### config.mk
export PLATFORM = ihp-sg13g2
export DESIGN_NAME = load_store_unit
export DESIGN_NICKNAME = d
export VERILOG_FILES = /design/src/rtl/lsu_pkg.sv /design/src/rtl/lsu_align.sv /design/src/rtl/load_store_unit.sv
export SDC_FILE = /design/constraint.sdc
export NUM_CORES = 1
export LEC_CHECK = 0
export ABC_AREA = 1
export BUFFER_PORTS_ARGS = -buffer_cell sg13g2_buf_2
export CORE_MARGIN = 25
export CORE_UTILIZATION = 33
export DETAILED_ROUTE_END_ITERATION = 8
export PLACE_DENSITY = 0.54
export SYNTH_ARGS = -nofsm -noshare
export SYNTH_HDL_FRONTEND = slang
export SYNTH_HIERARCHICAL = 1
export SYNTH_SLANG_ARGS = --single-unit
### constraint.sdc
create_clock -name clk -period 2 [get_ports clk]
set_input_delay 0 -clock clk [delete_from_list [all_inputs] [get_ports clk]]
set_output_delay 0 -clock clk [all_outputs]
set_load 0.02 [all_outputs]
### src/rtl/lsu_pkg.sv
// Shared constants and types for the load/store unit: RV32I width codes,
// FSM states and response codes.
package lsu_pkg;

    localparam int LSU_XLEN = 32;
    localparam int LSU_BE_W = LSU_XLEN / 8;

    localparam logic [2:0] F3_B  = 3'b000;
    localparam logic [2:0] F3_H  = 3'b001;
    localparam logic [2:0] F3_W  = 3'b010;
    localparam logic [2:0] F3_BU = 3'b100;
    localparam logic [2:0] F3_HU = 3'b101;

    typedef enum logic [1:0] {
        IDLE = 2'b00,
        REQ  = 2'b01,
        RESP = 2'b10
    } state_t;

    typedef enum logic [1:0] {
        RESP_OK       = 2'b00,
        RESP_MISALIGN = 2'b01,
        RESP_ILLEGAL  = 2'b10
    } resp_t;

endpackage

### src/rtl/lsu_align.sv
// Byte-lane steering for the load/store unit: byte enables, store-data
// replication, load extraction/extension and legality/alignment flags.
module lsu_align
    import lsu_pkg::*;
(
    input  logic                store_i,
    input  logic [2:0]          funct3_i,
    input  logic [1:0]          addr_lo_i,
    input  logic [LSU_XLEN-1:0] wdata_i,
    input  logic [LSU_XLEN-1:0] rdata_i,
    output logic [LSU_BE_W-1:0] be_o,
    output logic [LSU_XLEN-1:0] wdata_o,
    output logic [LSU_XLEN-1:0] load_data_o,
    output logic                illegal_o,
    output logic                misalign_o
);

    logic [7:0]  byte_lane;
    logic [15:0] half_lane;

    assign byte_lane = rdata_i[{addr_lo_i, 3'b000} +: 8];
    assign half_lane = rdata_i[{addr_lo_i[1], 4'b0000} +: 16];

    always_comb begin
        // NOTE: every output gets a default first so no path through the case infers a latch.
        be_o        = '0;
        wdata_o     = '0;
        load_data_o = '0;
        illegal_o   = 1'b0;
        misalign_o  = 1'b0;

        unique case (funct3_i)
            F3_B, F3_BU: begin
                be_o        = 4'b0001 << addr_lo_i;
                wdata_o     = {4{wdata_i[7:0]}};
                load_data_o = (funct3_i == F3_B) ? {{24{byte_lane[7]}}, byte_lane}
                                                 : {24'b0, byte_lane};
            end
            F3_H, F3_HU: begin
                be_o        = 4'b0011 << addr_lo_i;
                wdata_o     = {2{wdata_i[15:0]}};
                load_data_o = (funct3_i == F3_H) ? {{16{half_lane[15]}}, half_lane}
                                                 : {16'b0, half_lane};
                misalign_o  = addr_lo_i[0];
            end
            F3_W: begin
                be_o        = 4'b1111;
                wdata_o     = wdata_i;
                load_data_o = rdata_i;
                misalign_o  = (addr_lo_i != 2'b00);
            end
            default: illegal_o = 1'b1;
        endcase

        // Stores have no unsigned variants.
        if (store_i && funct3_i[2]) begin
            illegal_o = 1'b1;
        end
    end

endmodule

### src/rtl/load_store_unit.sv
// Memory-access stage: accepts one op from execute, runs a single-outstanding
// req/ack transaction to data memory and returns the result to writeback.
module load_store_unit
    import lsu_pkg::*;
#(
    parameter int XLEN = LSU_XLEN,
    parameter int BE_W = XLEN / 8
) (
    input  logic            clk,
    input  logic            reset,
    input  logic            req_valid,
    output logic            req_ready,
    input  logic            op_store,
    input  logic [2:0]      funct3,
    input  logic [XLEN-1:0] addr,
    input  logic [XLEN-1:0] wdata,
    output logic            mem_req,
    output logic            mem_we,
    output logic [XLEN-1:0] mem_addr,
    output logic [BE_W-1:0] mem_be,
    output logic [XLEN-1:0] mem_wdata,
    input  logic            mem_ack,
    input  logic [XLEN-1:0] mem_rdata,
    output logic            resp_valid,
    output logic [XLEN-1:0] resp_data,
    output logic [1:0]      resp_err
);

    state_t          state_q,     state_d;
    logic            op_store_q,  op_store_d;
    logic [2:0]      funct3_q,    funct3_d;
    logic [XLEN-1:0] addr_q,      addr_d;
    logic [XLEN-1:0] wdata_q,     wdata_d;
    logic [XLEN-1:0] resp_data_q, resp_data_d;
    resp_t           resp_err_q,  resp_err_d;

    logic            in_idle;
    logic            al_store;
    logic [2:0]      al_funct3;
    logic [1:0]      al_addr_lo;
    logic [XLEN-1:0] al_wdata;
    logic [BE_W-1:0] al_be;
    logic [XLEN-1:0] al_wdata_sh;
    logic [XLEN-1:0] al_load_data;
    logic            al_illegal;
    logic            al_misalign;

    // In IDLE the live request is checked; afterwards the latched copy drives the bus.
    assign in_idle    = (state_q == IDLE);
    assign al_store   = in_idle ? op_store   : op_store_q;
    assign al_funct3  = in_idle ? funct3     : funct3_q;
    assign al_addr_lo = in_idle ? addr[1:0]  : addr_q[1:0];
    assign al_wdata   = in_idle ? wdata      : wdata_q;

    lsu_align u_align (
        .store_i     (al_store),
        .funct3_i    (al_funct3),
        .addr_lo_i   (al_addr_lo),
        .wdata_i     (al_wdata),
        .rdata_i     (mem_rdata),
        .be_o        (al_be),
        .wdata_o     (al_wdata_sh),
        .load_data_o (al_load_data),
        .illegal_o   (al_illegal),
        .misalign_o  (al_misalign)
    );

    always_comb begin
        state_d     = state_q;
        op_store_d  = op_store_q;
        funct3_d    = funct3_q;
        addr_d      = addr_q;
        wdata_d     = wdata_q;
        resp_data_d = resp_data_q;
        resp_err_d  = resp_err_q;

        unique case (state_q)
            IDLE: begin
                if (req_valid) begin
                    op_store_d  = op_store;
                    funct3_d    = funct3;
                    addr_d      = addr;
                    wdata_d     = wdata;
                    resp_data_d = '0;
                    resp_err_d  = RESP_OK;
                    if (al_illegal) begin
                        resp_err_d = RESP_ILLEGAL;
                        state_d    = RESP;
                    end else if (al_misalign) begin
                        resp_err_d = RESP_MISALIGN;
                        state_d    = RESP;
                    end else begin
                        state_d    = REQ;
                    end
                end
            end
            REQ: begin
                if (mem_ack) begin
                    resp_data_d = op_store_q ? '0 : al_load_data;
                    resp_err_d  = RESP_OK;
                    state_d     = RESP;
                end
            end
            RESP:    state_d = IDLE;
            default: state_d = IDLE;
        endcase
    end

    always_ff @(posedge clk or negedge reset) begin
        if (!reset) begin
            state_q     <= IDLE;
            op_store_q  <= 1'b0;
            funct3_q    <= '0;
            addr_q      <= '0;
            wdata_q     <= '0;
            resp_data_q <= '0;
            resp_err_q  <= RESP_OK;
        end else begin
            // NOTE: non-blocking assignments so every register samples pre-edge values.
            state_q     <= state_d;
            op_store_q  <= op_store_d;
            funct3_q    <= funct3_d;
            addr_q      <= addr_d;
            wdata_q     <= wdata_d;
            resp_data_q <= resp_data_d;
            resp_err_q  <= resp_err_d;
        end
    end

    // Bus outputs are decoded from registered state, so they are stable for the whole REQ.
    assign req_ready  = in_idle;
    assign mem_req    = (state_q == REQ);
    assign mem_we     = mem_req & op_store_q;
    assign mem_addr   = mem_req ? {addr_q[XLEN-1:2], 2'b00} : '0;
    assign mem_be     = mem_req ? al_be : '0;
    assign mem_wdata  = mem_req ? al_wdata_sh : '0;
    assign resp_valid = (state_q == RESP);
    assign resp_data  = resp_data_q;
    assign resp_err   = resp_err_q;

endmodule

==> results of run 1 <==
==> layout make-up <==
| type | count | area, um2 |
|---|---|---|
| inverter | 107 | 598.8 |
| timing repair buffer | 396 | 3955 |
| clock inverter | 8 | 43.55 |
| multi-input combinational | 644 | 5376 |
| fill | 2260 | 19290 |
| tie | 2 | 14.52 |
| clock buffer | 17 | 749.3 |
| sequential | 104 | 5095 |
==> cells in the mapped netlist, types with 3 or more instances <==
cell / n
o21ai_1: 116
nor2_1: 99
inv_1: 102
buf_4: 14
inv_2: 3
nor2_2: 4
nand3_1: 56
a21oi_1: 49
nand2_2: 5
nor2b_1: 66
buf_1: 14
nand2b_1: 11
nand2_1: 219
buf_8: 15
dfrbpq_1: 104
buf_2: 25
a22oi_1: 11
==> worst register-to-register path, stage delays in order (launching register included) <==
cell and delay, ps:
dfrbpq_1 210, nor2_2 150, buf_8 120, nor2_1 30
a21oi_1 180, inv_1 100, nand2b_1 60, nand2_1 70
nand2_2 40, nand3_1 180, buf_1 200, nand3_1 70
nand2_1 60, nor2_1 60, nand2_1 70, nand2_1 40
==> registers in the layout (all words and copies together), names as in the netlist <==
signal / flops
funct3_q: 3
wdata_q: 32
resp_err: 2
op_store_q: 1
resp_data: 32
addr_q: 32
state_q: 2
==> worst paths after layout <==
| check | startpoint | to | slack, ps | depth (start not counted) |
|---|---|---|---|---|
| setup / recovery | state_q[0] | mem_wdata[23] | 180 | 12 |
| hold / removal | mem_rdata[4] | resp_data[4] | 30 | 7 |
| setup reg to reg | state_q[0] | resp_data[28] | 250 | 15 |
| hold reg to reg | addr_q[12] | addr_q[12] | 290 | 2 |
| max in group asynchronous | reset | resp_data[15] | 1440 | 4 |
| min in group asynchronous | reset | addr_q[24] | 110 | 2 |
==> metal layers <==
metal | track usage | routed length [um]
Metal3 | 0.1253 | 15300
Metal4 | 0 | 453
Metal5 | 0 | 0
Metal2 | 0.1800 | 17390
==> cell families (layout without fill, tap and decap cells) <==
logic type,after synthesis,after routing
mux,1,1
buf+inv,175,528
simple gates,464,464
other cells,1,2
compound gates,179,179
flops,104,104
==> repair_timing <==
| action | in CTS | in global routing |
|---|---|---|
| endpoints found under the hold margin | 71 | 0 |
| setup endpoints to repair | 18 | 50 |
| setup buffers | 2 | 0 |
| gates cloned | 0 | 0 |
| hold buffers | 70 | 0 |
| resized for setup | 2 | 20 |
| pin swaps | 2 | 2 |
==> placed cells by master, fill, tap and decap left out <==
cell type,Yosys,routed
inv_1,102,110
nor2_1,99,98
inv_2,3,3
nor4_1,1,1
nand3b_1,1,1
o21ai_1,116,116
nand2b_1,11,11
a21oi_2,1,5
tielo,1,2
nand2_1,219,219
buf_8,15,3
nor2_2,4,5
nand2_2,5,5
nand3_1,56,56
dfrbpq_1,104,104
nor2b_2,0,4
dlygate4sd3_1,0,70
buf_1,14,105
nor3_2,1,1
buf_2,25,216
nor2b_1,66,62
inv_4,2,2
mux2_1,1,1
a21o_1,2,2
buf_16,0,16
nor3_1,1,1
buf_4,14,3
a21oi_1,49,45
a22oi_1,11,11
==> metrics by stage <==
step	total power, uW	std cells
4_1_cts	9727	1278
2_1_floorplan	6845	925
3_3_place_gp	7730	1181
6_report	9749	1278
5_1_grt	10380	1278
3_5_place_dp	7739	1181
==> power groups by stage <==
| stage | sequential, uW | clock [uW] | combinational [uW] |
|---|---|---|---|
| after global placement | 4090 | 0 | 3640 |
| final | 4050 | 1850 | 3850 |
| after CTS | 4060 | 1900 | 3770 |
| after floorplan | 4040 | 0 | 2800 |
| after detailed placement | 4070 | 0 | 3670 |
| after global routing | 4120 | 1970 | 4300 |
==> reports/results.tsv, run 1 <==
metric	value	unit
largest family of logic cells by synthesized area	simple AND/OR/NAND/NOR gates	
design area	15830	um2
crit end category	output port	
first-pass GRT wire length	49150	um
synth unique cells	26	
#FFs+latches synth	104	
slew margin rel.	0.8944	
post-synthesis compound-gate area fraction	0.1389	
CP max-delay cell	dfrbpq_1	
XOR/XNOR Fraction of Synth Area	0	
Die Y	240.1	um
Critical Path RT	2000	ps
Final Slew Violations	0	
Worst VDD drop	17210	uV
Ant. Diodes	0	
static leakage	1.289	uW
via count	6829	
Setup violations, final	0	
Max Buffers Root-to-Sink	2	
RSZ-0062 raised after global routing	false	
critical path's largest stage delay	230	ps
Net Switching	3122	uW
IO Count	210	
max-fanout violation count	1	
layout cell share with drive strength beyond 1	0.2058	
biggest area consumer among synthesized cells	dfrbpq_1	
post-DP HPWL	27050	um
Least-Margin Pin Slew	264.8	ps
Worst Clk Skew	6.194	ps
minimum clock period	1819	ps
cell count after synthesis	924	
failing checks	max-fanout violations	
Hold Path Class	input pin to flop	
CP Cell Sequence	nor2_2 -> buf_8 -> nor2_1 -> a21oi_2 -> nor3_2 -> buf_8 -> buf_4 -> buf_4 -> nand2_1 -> o21ai_1 -> nor2b_2 -> buf_2	
Logic pwr share	0.395	
MaxCap Viol Count	0	
Avg Inst Size Synth	12.90	um2
area growth from synthesis to layout	32.80	%
Pint	6625	uW
Starting Density	0.3395	
Vias/cell	5.344	
first drt pass iteration count	4	
antenna violations before repair	0	
Detail Route Antenna Nets	0	
crit path kind	flop to output port	
Wirelength per Cell	25.93	um
Post-Route Setup TNS	0	ps
Final Hold Fails	0	
Cell Pwr Density	615.7	nW/um2
CP startpoint kind	flop	
placed instance area	13800	um2
delay-heaviest family, CP	simple AND/OR/NAND/NOR gates	
num rows	49	
CP Max Fanout	8	
htree depth	4	
WP buf/inv	5	
post-synthesis simple-gate area fraction	0.3071	
fin crit share	0.9095	
CTS tree	built	
main area contributors after synthesis	dfrbpq_1 (43%), nand2_1 (13%), o21ai_1 (8.8%), nor2_1 (6.0%), nor2b_1 (5.0%)	
arrival time worst endpoint	1820	ps
Die X	240.1	um
Clock Power Share	0.189	
CTS Sinks	104	
Max Clock Freq	549.7	MHz
nets@finish	1376	
Flop pwr share	0.416	
Setup Slack @ Placement	173.0	ps
vias in the first global route	7099	
initial DRC count	401	
Residual DRC	0	
clk root buf	buf_8	
routability cong.	0.5459	
synthesized area	11920	um2
Yosys top cell area share	0.4273	
clock latency on the worst-skew pair	300	ps
Global Route Usage Sum	0.07497	
drt total wl	33140	um
sequential share of the synthesized area	0.4273	
Worst-path clk slew	30	ps
post-synthesis mux area share	0.001522	
CORE AREA	35120	um2
status	finished, violations left	
largest net degree at the start of global routing	17	
grt total ovfl	0	
final hold slack	26.13	ps
Well Taps	0	
IO Port Bufs	207	
Final Worst Setup Slack	181.0	ps
number of warnings issued by yosys	4	
Inserted Clock Buffers	17	
die area	57640	um2
Top FF cell, synth	dfrbpq_1	
Final Util	0.4508	
Sw Ratio	0.3203	
(Power assumes the default switching activity.)
==> run 2, diff against run 1 <==
==> constraint.sdc (replaced) <==
create_clock -name clk -period 2 [get_ports clk]
set_input_delay 0.3 -clock clk [delete_from_list [all_inputs] [get_ports clk]]
set_output_delay 0.3 -clock clk [all_outputs]
set_load 0.02 [all_outputs]
==> run 2 against run 1 <==
The flow still finishes with violations (max-fanout violations); worst setup slack got worse by 110 ps; register-to-register slack about the same; first-iteration DRC count shrank 17%; die area unchanged; flip-flop and latch count unchanged; total power grew 4.1%; global-route usage is 0.23 points lower; critical endpoint is now mem_wdata[8]; combinational power increased by 10%; final cell count fell by 3.6%; hold slack improved by 140 ps; sequential share of layout area up 1.1 points.
==> reports/results.tsv, run 2 (synthesized netlist as in run 1, its figures left out) <==
metric	value	unit	change
IO Port Bufs	207		unchanged
CP Cell Sequence	nor2_2 -> buf_2 -> nor2_2 -> a21oi_2 -> inv_4 -> nor3_2 -> buf_8 -> buf_16 -> buf_16 -> o21ai_1 -> o21ai_1 -> nor2b_1 -> buf_2		
final hold slack	169.4	ps	+143.2 ps
MaxCap Viol Count	0		unchanged
Die X	240.1	um	unchanged
layout cell share with drive strength beyond 1	0.2468		+0.04096
crit end category	output port		
clk root buf	buf_8		
multi-input logic area	5463	um2	+1.6%
design area	15330	um2	-3.2%
largest net degree at the start of global routing	17		unchanged
Worst Clk Skew	17.75	ps	+11.55 ps
CP Max Fanout	8		unchanged
placed instance area	13860	um2	+0.42%
register area	5097	um2	about the same
minimum clock period	1930	ps	+111.1 ps
WP buf/inv	6		+1
num rows	49		unchanged
initial DRC count	331		-17%
Final Slew Violations	0		unchanged
htree depth	4		unchanged
via count	6572		-3.8%
post-DP HPWL	27210	um	+0.61%
failing checks	max-fanout violations		
fin crit share	0.9651		+0.05555
area growth from synthesis to layout	28.55	%	
delay-heaviest family, CP	buffers and inverters		
most common cell after layout, fill and taps aside	nand2_1		
slew margin rel.	0.8699		-0.02447
commonest cells after routing, fill and taps aside	nand2_1 (216), buf_2 (209), o21ai_1 (116), buf_1 (114), inv_1 (106)		
Inserted Clock Buffers	17		unchanged
Worst VDD drop	8036	uV	-53%
Critical Path RT	1700	ps	-300 ps
Starting Density	0.3395		unchanged
Final Hold Fails	0		unchanged
# fillers	2327		+3.0%
vias in the first global route	6758		-4.8%
first drt pass iteration count	5		+1
CORE AREA	35120	um2	unchanged
first-pass GRT wire length	47000	um	-4.4%
Setup Slack @ Placement	90.47	ps	-82.53 ps
# hold bufs at CTS	0		-100%
Hold Path Class	input pin to flop		
Wirelength per Cell	26.20	um	+1.0%
Die Y	240.1	um	unchanged
CP max-delay cell	dfrbpq_2		
grt total ovfl	0		unchanged
Well Taps	0		unchanged
Worst-path clk slew	30	ps	about the same
Placed Instances	1186		+0.42%
IO Count	210		unchanged
antenna violations before repair	0		unchanged
Final Worst Setup Slack	69.87	ps	-111.1 ps
CTS Sinks	104		unchanged
Detail Route Antenna Nets	0		unchanged
fin cells	1232		-3.6%
Global Route Usage Sum	0.07268		-0.002286
nets@finish	1330		-3.3%
routability cong.	0.5415		-0.81%
clock latency on the worst-skew pair	310	ps	about the same
RSZ-0062 raised after global routing	true		
crit path kind	flop to output port		
CTS tree	built		
Least-Margin Pin Slew	326.2	ps	+61.37 ps
die area	57640	um2	unchanged
max-fanout violation count	1		unchanged
static leakage	1.302	uW	+0.97%
critical path's largest stage delay	190	ps	-40 ps
Final Util	0.4364		-0.01442
Max Clock Freq	518.1	MHz	-5.8%
Max Buffers Root-to-Sink	2		unchanged
status	finished, violations left		
CP startpoint kind	flop		
Cell Pwr Density	662.3	nW/um2	+7.6%
Setup violations, final	0		unchanged
Residual DRC	0		unchanged
Vias/cell	5.334		-0.17%
Ant. Diodes	0		unchanged
arrival time worst endpoint	1630	ps	-190 ps
drt total wl	32280	um	-2.6%
## run 2: what timing repair did
action	in CTS	in global routing
pin swaps	2	10
setup endpoints to repair	35	38
setup buffers	6	15
resized for setup	19	64
## run 2: through the flow
step / power, uW / TNS, ps
3_5_place_dp: 7774 / 0
2_1_floorplan: 6845 / 0
4_1_cts: 9765 / 0
3_3_place_gp: 7753 / 0
5_1_grt: 10800 / -1091
6_report: 10150 / 0
## run 2: worst paths after layout
check / startpoint / endpoint / slack, ps / cells after the start
worst min register to register: addr_q[14] / addr_q[14] / 280 / 2
worst min-delay path: addr[21] / addr_q[21] / 170 / 3
worst max-delay path: state_q[0] / mem_wdata[8] / 70 / 13
max in group asynchronous: reset / resp_data[26] / 1220 / 4
worst max register to register: state_q[0] / resp_data[8] / 260 / 15
min in group asynchronous: reset / wdata_q[19] / 340 / 2
## run 2: per-layer routing
layer	track usage	up-vias	wire length [um]
Metal1	-	3586	-
Metal2	0.1673	2887	16180
Metal3	0.1262	99	15210
Metal4	0.001275	0	893
Metal5	0	-	0
## run 2: cell type report
type,count,share of cell area
clock buffers,17,0.04889
clock inverters,8,0.002841
inverters,107,0.03978
multi-input cells,644,0.3565
flip-flops and latches,104,0.3325
tie cells,2,0.0009471
repair buffers,350,0.2185
## run 2: where the power goes
part           internal [uW]  total, uW  switching [uW]
clock                   1210       1840             630
combinational           1920       4250            2330
sequential              3820       4060             237
total                   6950      10200            3200
## run 2: worst min-delay path, cell delays in order
cell     delay, ps
buf_2           60
inv_1           30
o21ai_1         50
==> run 3, diff against run 2 <==
--- a/config.mk
+++ b/config.mk
@@ -9,6 +9,7 @@
 export BUFFER_PORTS_ARGS = -buffer_cell sg13g2_buf_2
 export CORE_MARGIN = 25
 export CORE_UTILIZATION = 33
+export CTS_CLUSTER_SIZE = 6
 export DETAILED_ROUTE_END_ITERATION = 8
 export PLACE_DENSITY = 0.54
 export SYNTH_ARGS = -nofsm -noshare
==> constraint.sdc (replaced) <==
create_clock -name clk -period 2.4 [get_ports clk]
set_input_delay 0.36 -clock clk [delete_from_list [all_inputs] [get_ports clk]]
set_output_delay 0.36 -clock clk [all_outputs]
set_load 0.02 [all_outputs]
==> run 3 against run 2 <==
Hold slack improved by 62 ps; total power decreased by 21%; the flow still finishes with violations (max-fanout violations); wire length increased by 0.37%.
==> reports/results.tsv, run 3 (synthesized netlist as in run 1, its figures left out) <==
metric	value	unit	change
status	finished, violations left		
failing checks	max-fanout violations		
RSZ-0062 raised after global routing	true		
clk root buf	buf_8		
static leakage	1.345	uW	+3.3%
Setup Slack @ Placement	361.9	ps	+271.4 ps
Worst VDD drop	23920	uV	+200%
Die X	240.1	um	unchanged
Sw Ratio	0.3212		+0.005814
antenna violations before repair	0		unchanged
htree depth	4		unchanged
post-DP HPWL	27270	um	+0.21%
via count	6516		-0.85%
crit end category	output port		
Final Hold Fails	0		unchanged
CTS tree	built		
first drt pass iteration count	4		-1
Well Taps	0		unchanged
final hold slack	231.6	ps	+62.24 ps
fin crit share	0.9207		
layout cell share with drive strength beyond 1	0.2145		-0.03229
Max Buffers Root-to-Sink	2		unchanged
drt total wl	32400	um	+0.37%
arrival time worst endpoint	1850	ps	+220 ps
Placed Instances	1174		-1.0%
num rows	49		unchanged
Hold Path Class	input pin to flop		
most common cell after layout, fill and taps aside	nand2_1		
Clock Power Share	0.193		+0.012
Cell Pwr Density	546.5	nW/um2	-17%
initial DRC count	354		+6.9%
largest net degree at the start of global routing	17		unchanged
Inserted Clock Buffers	17		unchanged
Net Switching	2568	uW	-20%
# hold bufs at CTS	0		unchanged
Die Y	240.1	um	unchanged
first-pass GRT wire length	47640	um	+1.4%
Pint	5424	uW	-22%
Global Route Usage Sum	0.07348		+0.0007953
Final Slew Violations	0		unchanged
slew margin rel.	0.8940		+0.02404
max-fanout violation count	1		unchanged
Worst-path clk slew	30	ps	about the same
CTS Sinks	104		unchanged
fin cells	1203		-2.4%
Vias/cell	5.416		+1.5%
CP Max Fanout	8		unchanged
Pwr Total	7993	uW	-21%
Setup violations, final	0		unchanged
commonest cells after routing, fill and taps aside	nand2_1 (219), buf_2 (218), o21ai_1 (116), inv_1 (110), dfrbpq_1 (104)		
CORE AREA	35120	um2	unchanged
IO Count	210		unchanged
area growth from synthesis to layout	22.68	%	
Critical Path RT	2040	ps	+340 ps
die area	57640	um2	unchanged
clock latency on the worst-skew pair	300	ps	about the same
crit path kind	flop to output port		
Ant. Diodes	0		unchanged
Logic pwr share	0.383		-0.036
Final Worst Setup Slack	190.3	ps	+120.4 ps
Starting Density	0.3395		unchanged
nets@finish	1301		-2.2%
minimum clock period	2210	ps	
Residual DRC	0		unchanged
Flop pwr share	0.424		+0.024
MaxCap Viol Count	0		unchanged
vias in the first global route	6740		-0.27%
routability cong.	0.5488		+1.3%
grt total ovfl	0		unchanged
Wirelength per Cell	26.93	um	+2.8%
Detail Route Antenna Nets	0		unchanged
CP startpoint kind	flop		
Max Clock Freq	452.6	MHz	
IO Port Bufs	207		unchanged
Post-Route Setup TNS	0	ps	unchanged
Worst Clk Skew	5.362	ps	-12.38 ps
Least-Margin Pin Slew	265.9	ps	-60.28 ps
run 3: changes by cell type in the layout (fill, tap and decap cells not counted), sizes merged:
cell  previous run  this run
buf            367       338
run 3: power by group through the flow:
stage,clock [uW],combinational (uW),sequential [uW]
2_1_floorplan,0,2340,3370
3_3_place_gp,0,3010,3410
3_5_place_dp,0,3030,3410
4_1_cts,1580,3040,3390
5_1_grt,1640,3440,3440
6_report,1540,3070,3390
run 3: layer usage:
metal / vias to the layer above / routed length [um] / part of all wire / GRT usage
Metal5: - / 3 / 0.000093 / 0
Metal4: 2 / 535 / 0.017 / 0.0007498
Metal3: 77 / 15420 / 0.48 / 0.1269
Metal2: 2909 / 16440 / 0.51 / 0.1705
Metal1: 3528 / - / - / -
run 3: per-stage QoR:
step / instance area (um2) / utilization
2_1_floorplan: 11930 / -
3_3_place_gp: 13770 / 0.3920
3_5_place_dp: 13770 / 0.3920
4_1_cts: 14560 / 0.4146
5_1_grt: 14630 / 0.4165
6_report: 14630 / 0.4165
run 3: worst paths after layout:
path / startpoint / endpoint / slack (ps) / depth (start not counted)
worst max-delay path: state_q[0] / mem_wdata[28] / 190 / 10
max in group asynchronous: reset / wdata_q[18] / 1490 / 4
worst min register to register: addr_q[9] / addr_q[9] / 280 / 2
worst max register to register: state_q[0] / resp_data[27] / 540 / 16
worst min-delay path: addr[24] / addr_q[24] / 230 / 3
min in group asynchronous: reset / addr_q[0] / 320 / 1
run 3: worst max-delay path: stages, from the launching register on:
cell and delay (ps):
dfrbpq_1 210, nor2_2 150, a21oi_1 180, buf_1 150
nor2_2 130, buf_1 180, buf_2 160, a22oi_1 100
o21ai_1 60, nor2b_1 120, buf_2 110
run 3: area by class of cell:
cell class,count,area (um2)
Fill cell,2306,20490
Timing Repair Buffer,321,2772
Clock buffer,17,749.3
Inverter,107,598.8
Sequential cell,104,5095
Multi-Input combinational cell,644,5352
Tie cell,2,14.52
Clock inverter,8,43.55
run 3: what timing repair did:
item / in CTS / in global routing
setup buffers: 0 / 4
resized for setup: 0 / 11
endpoints found under the setup margin: 0 / 29
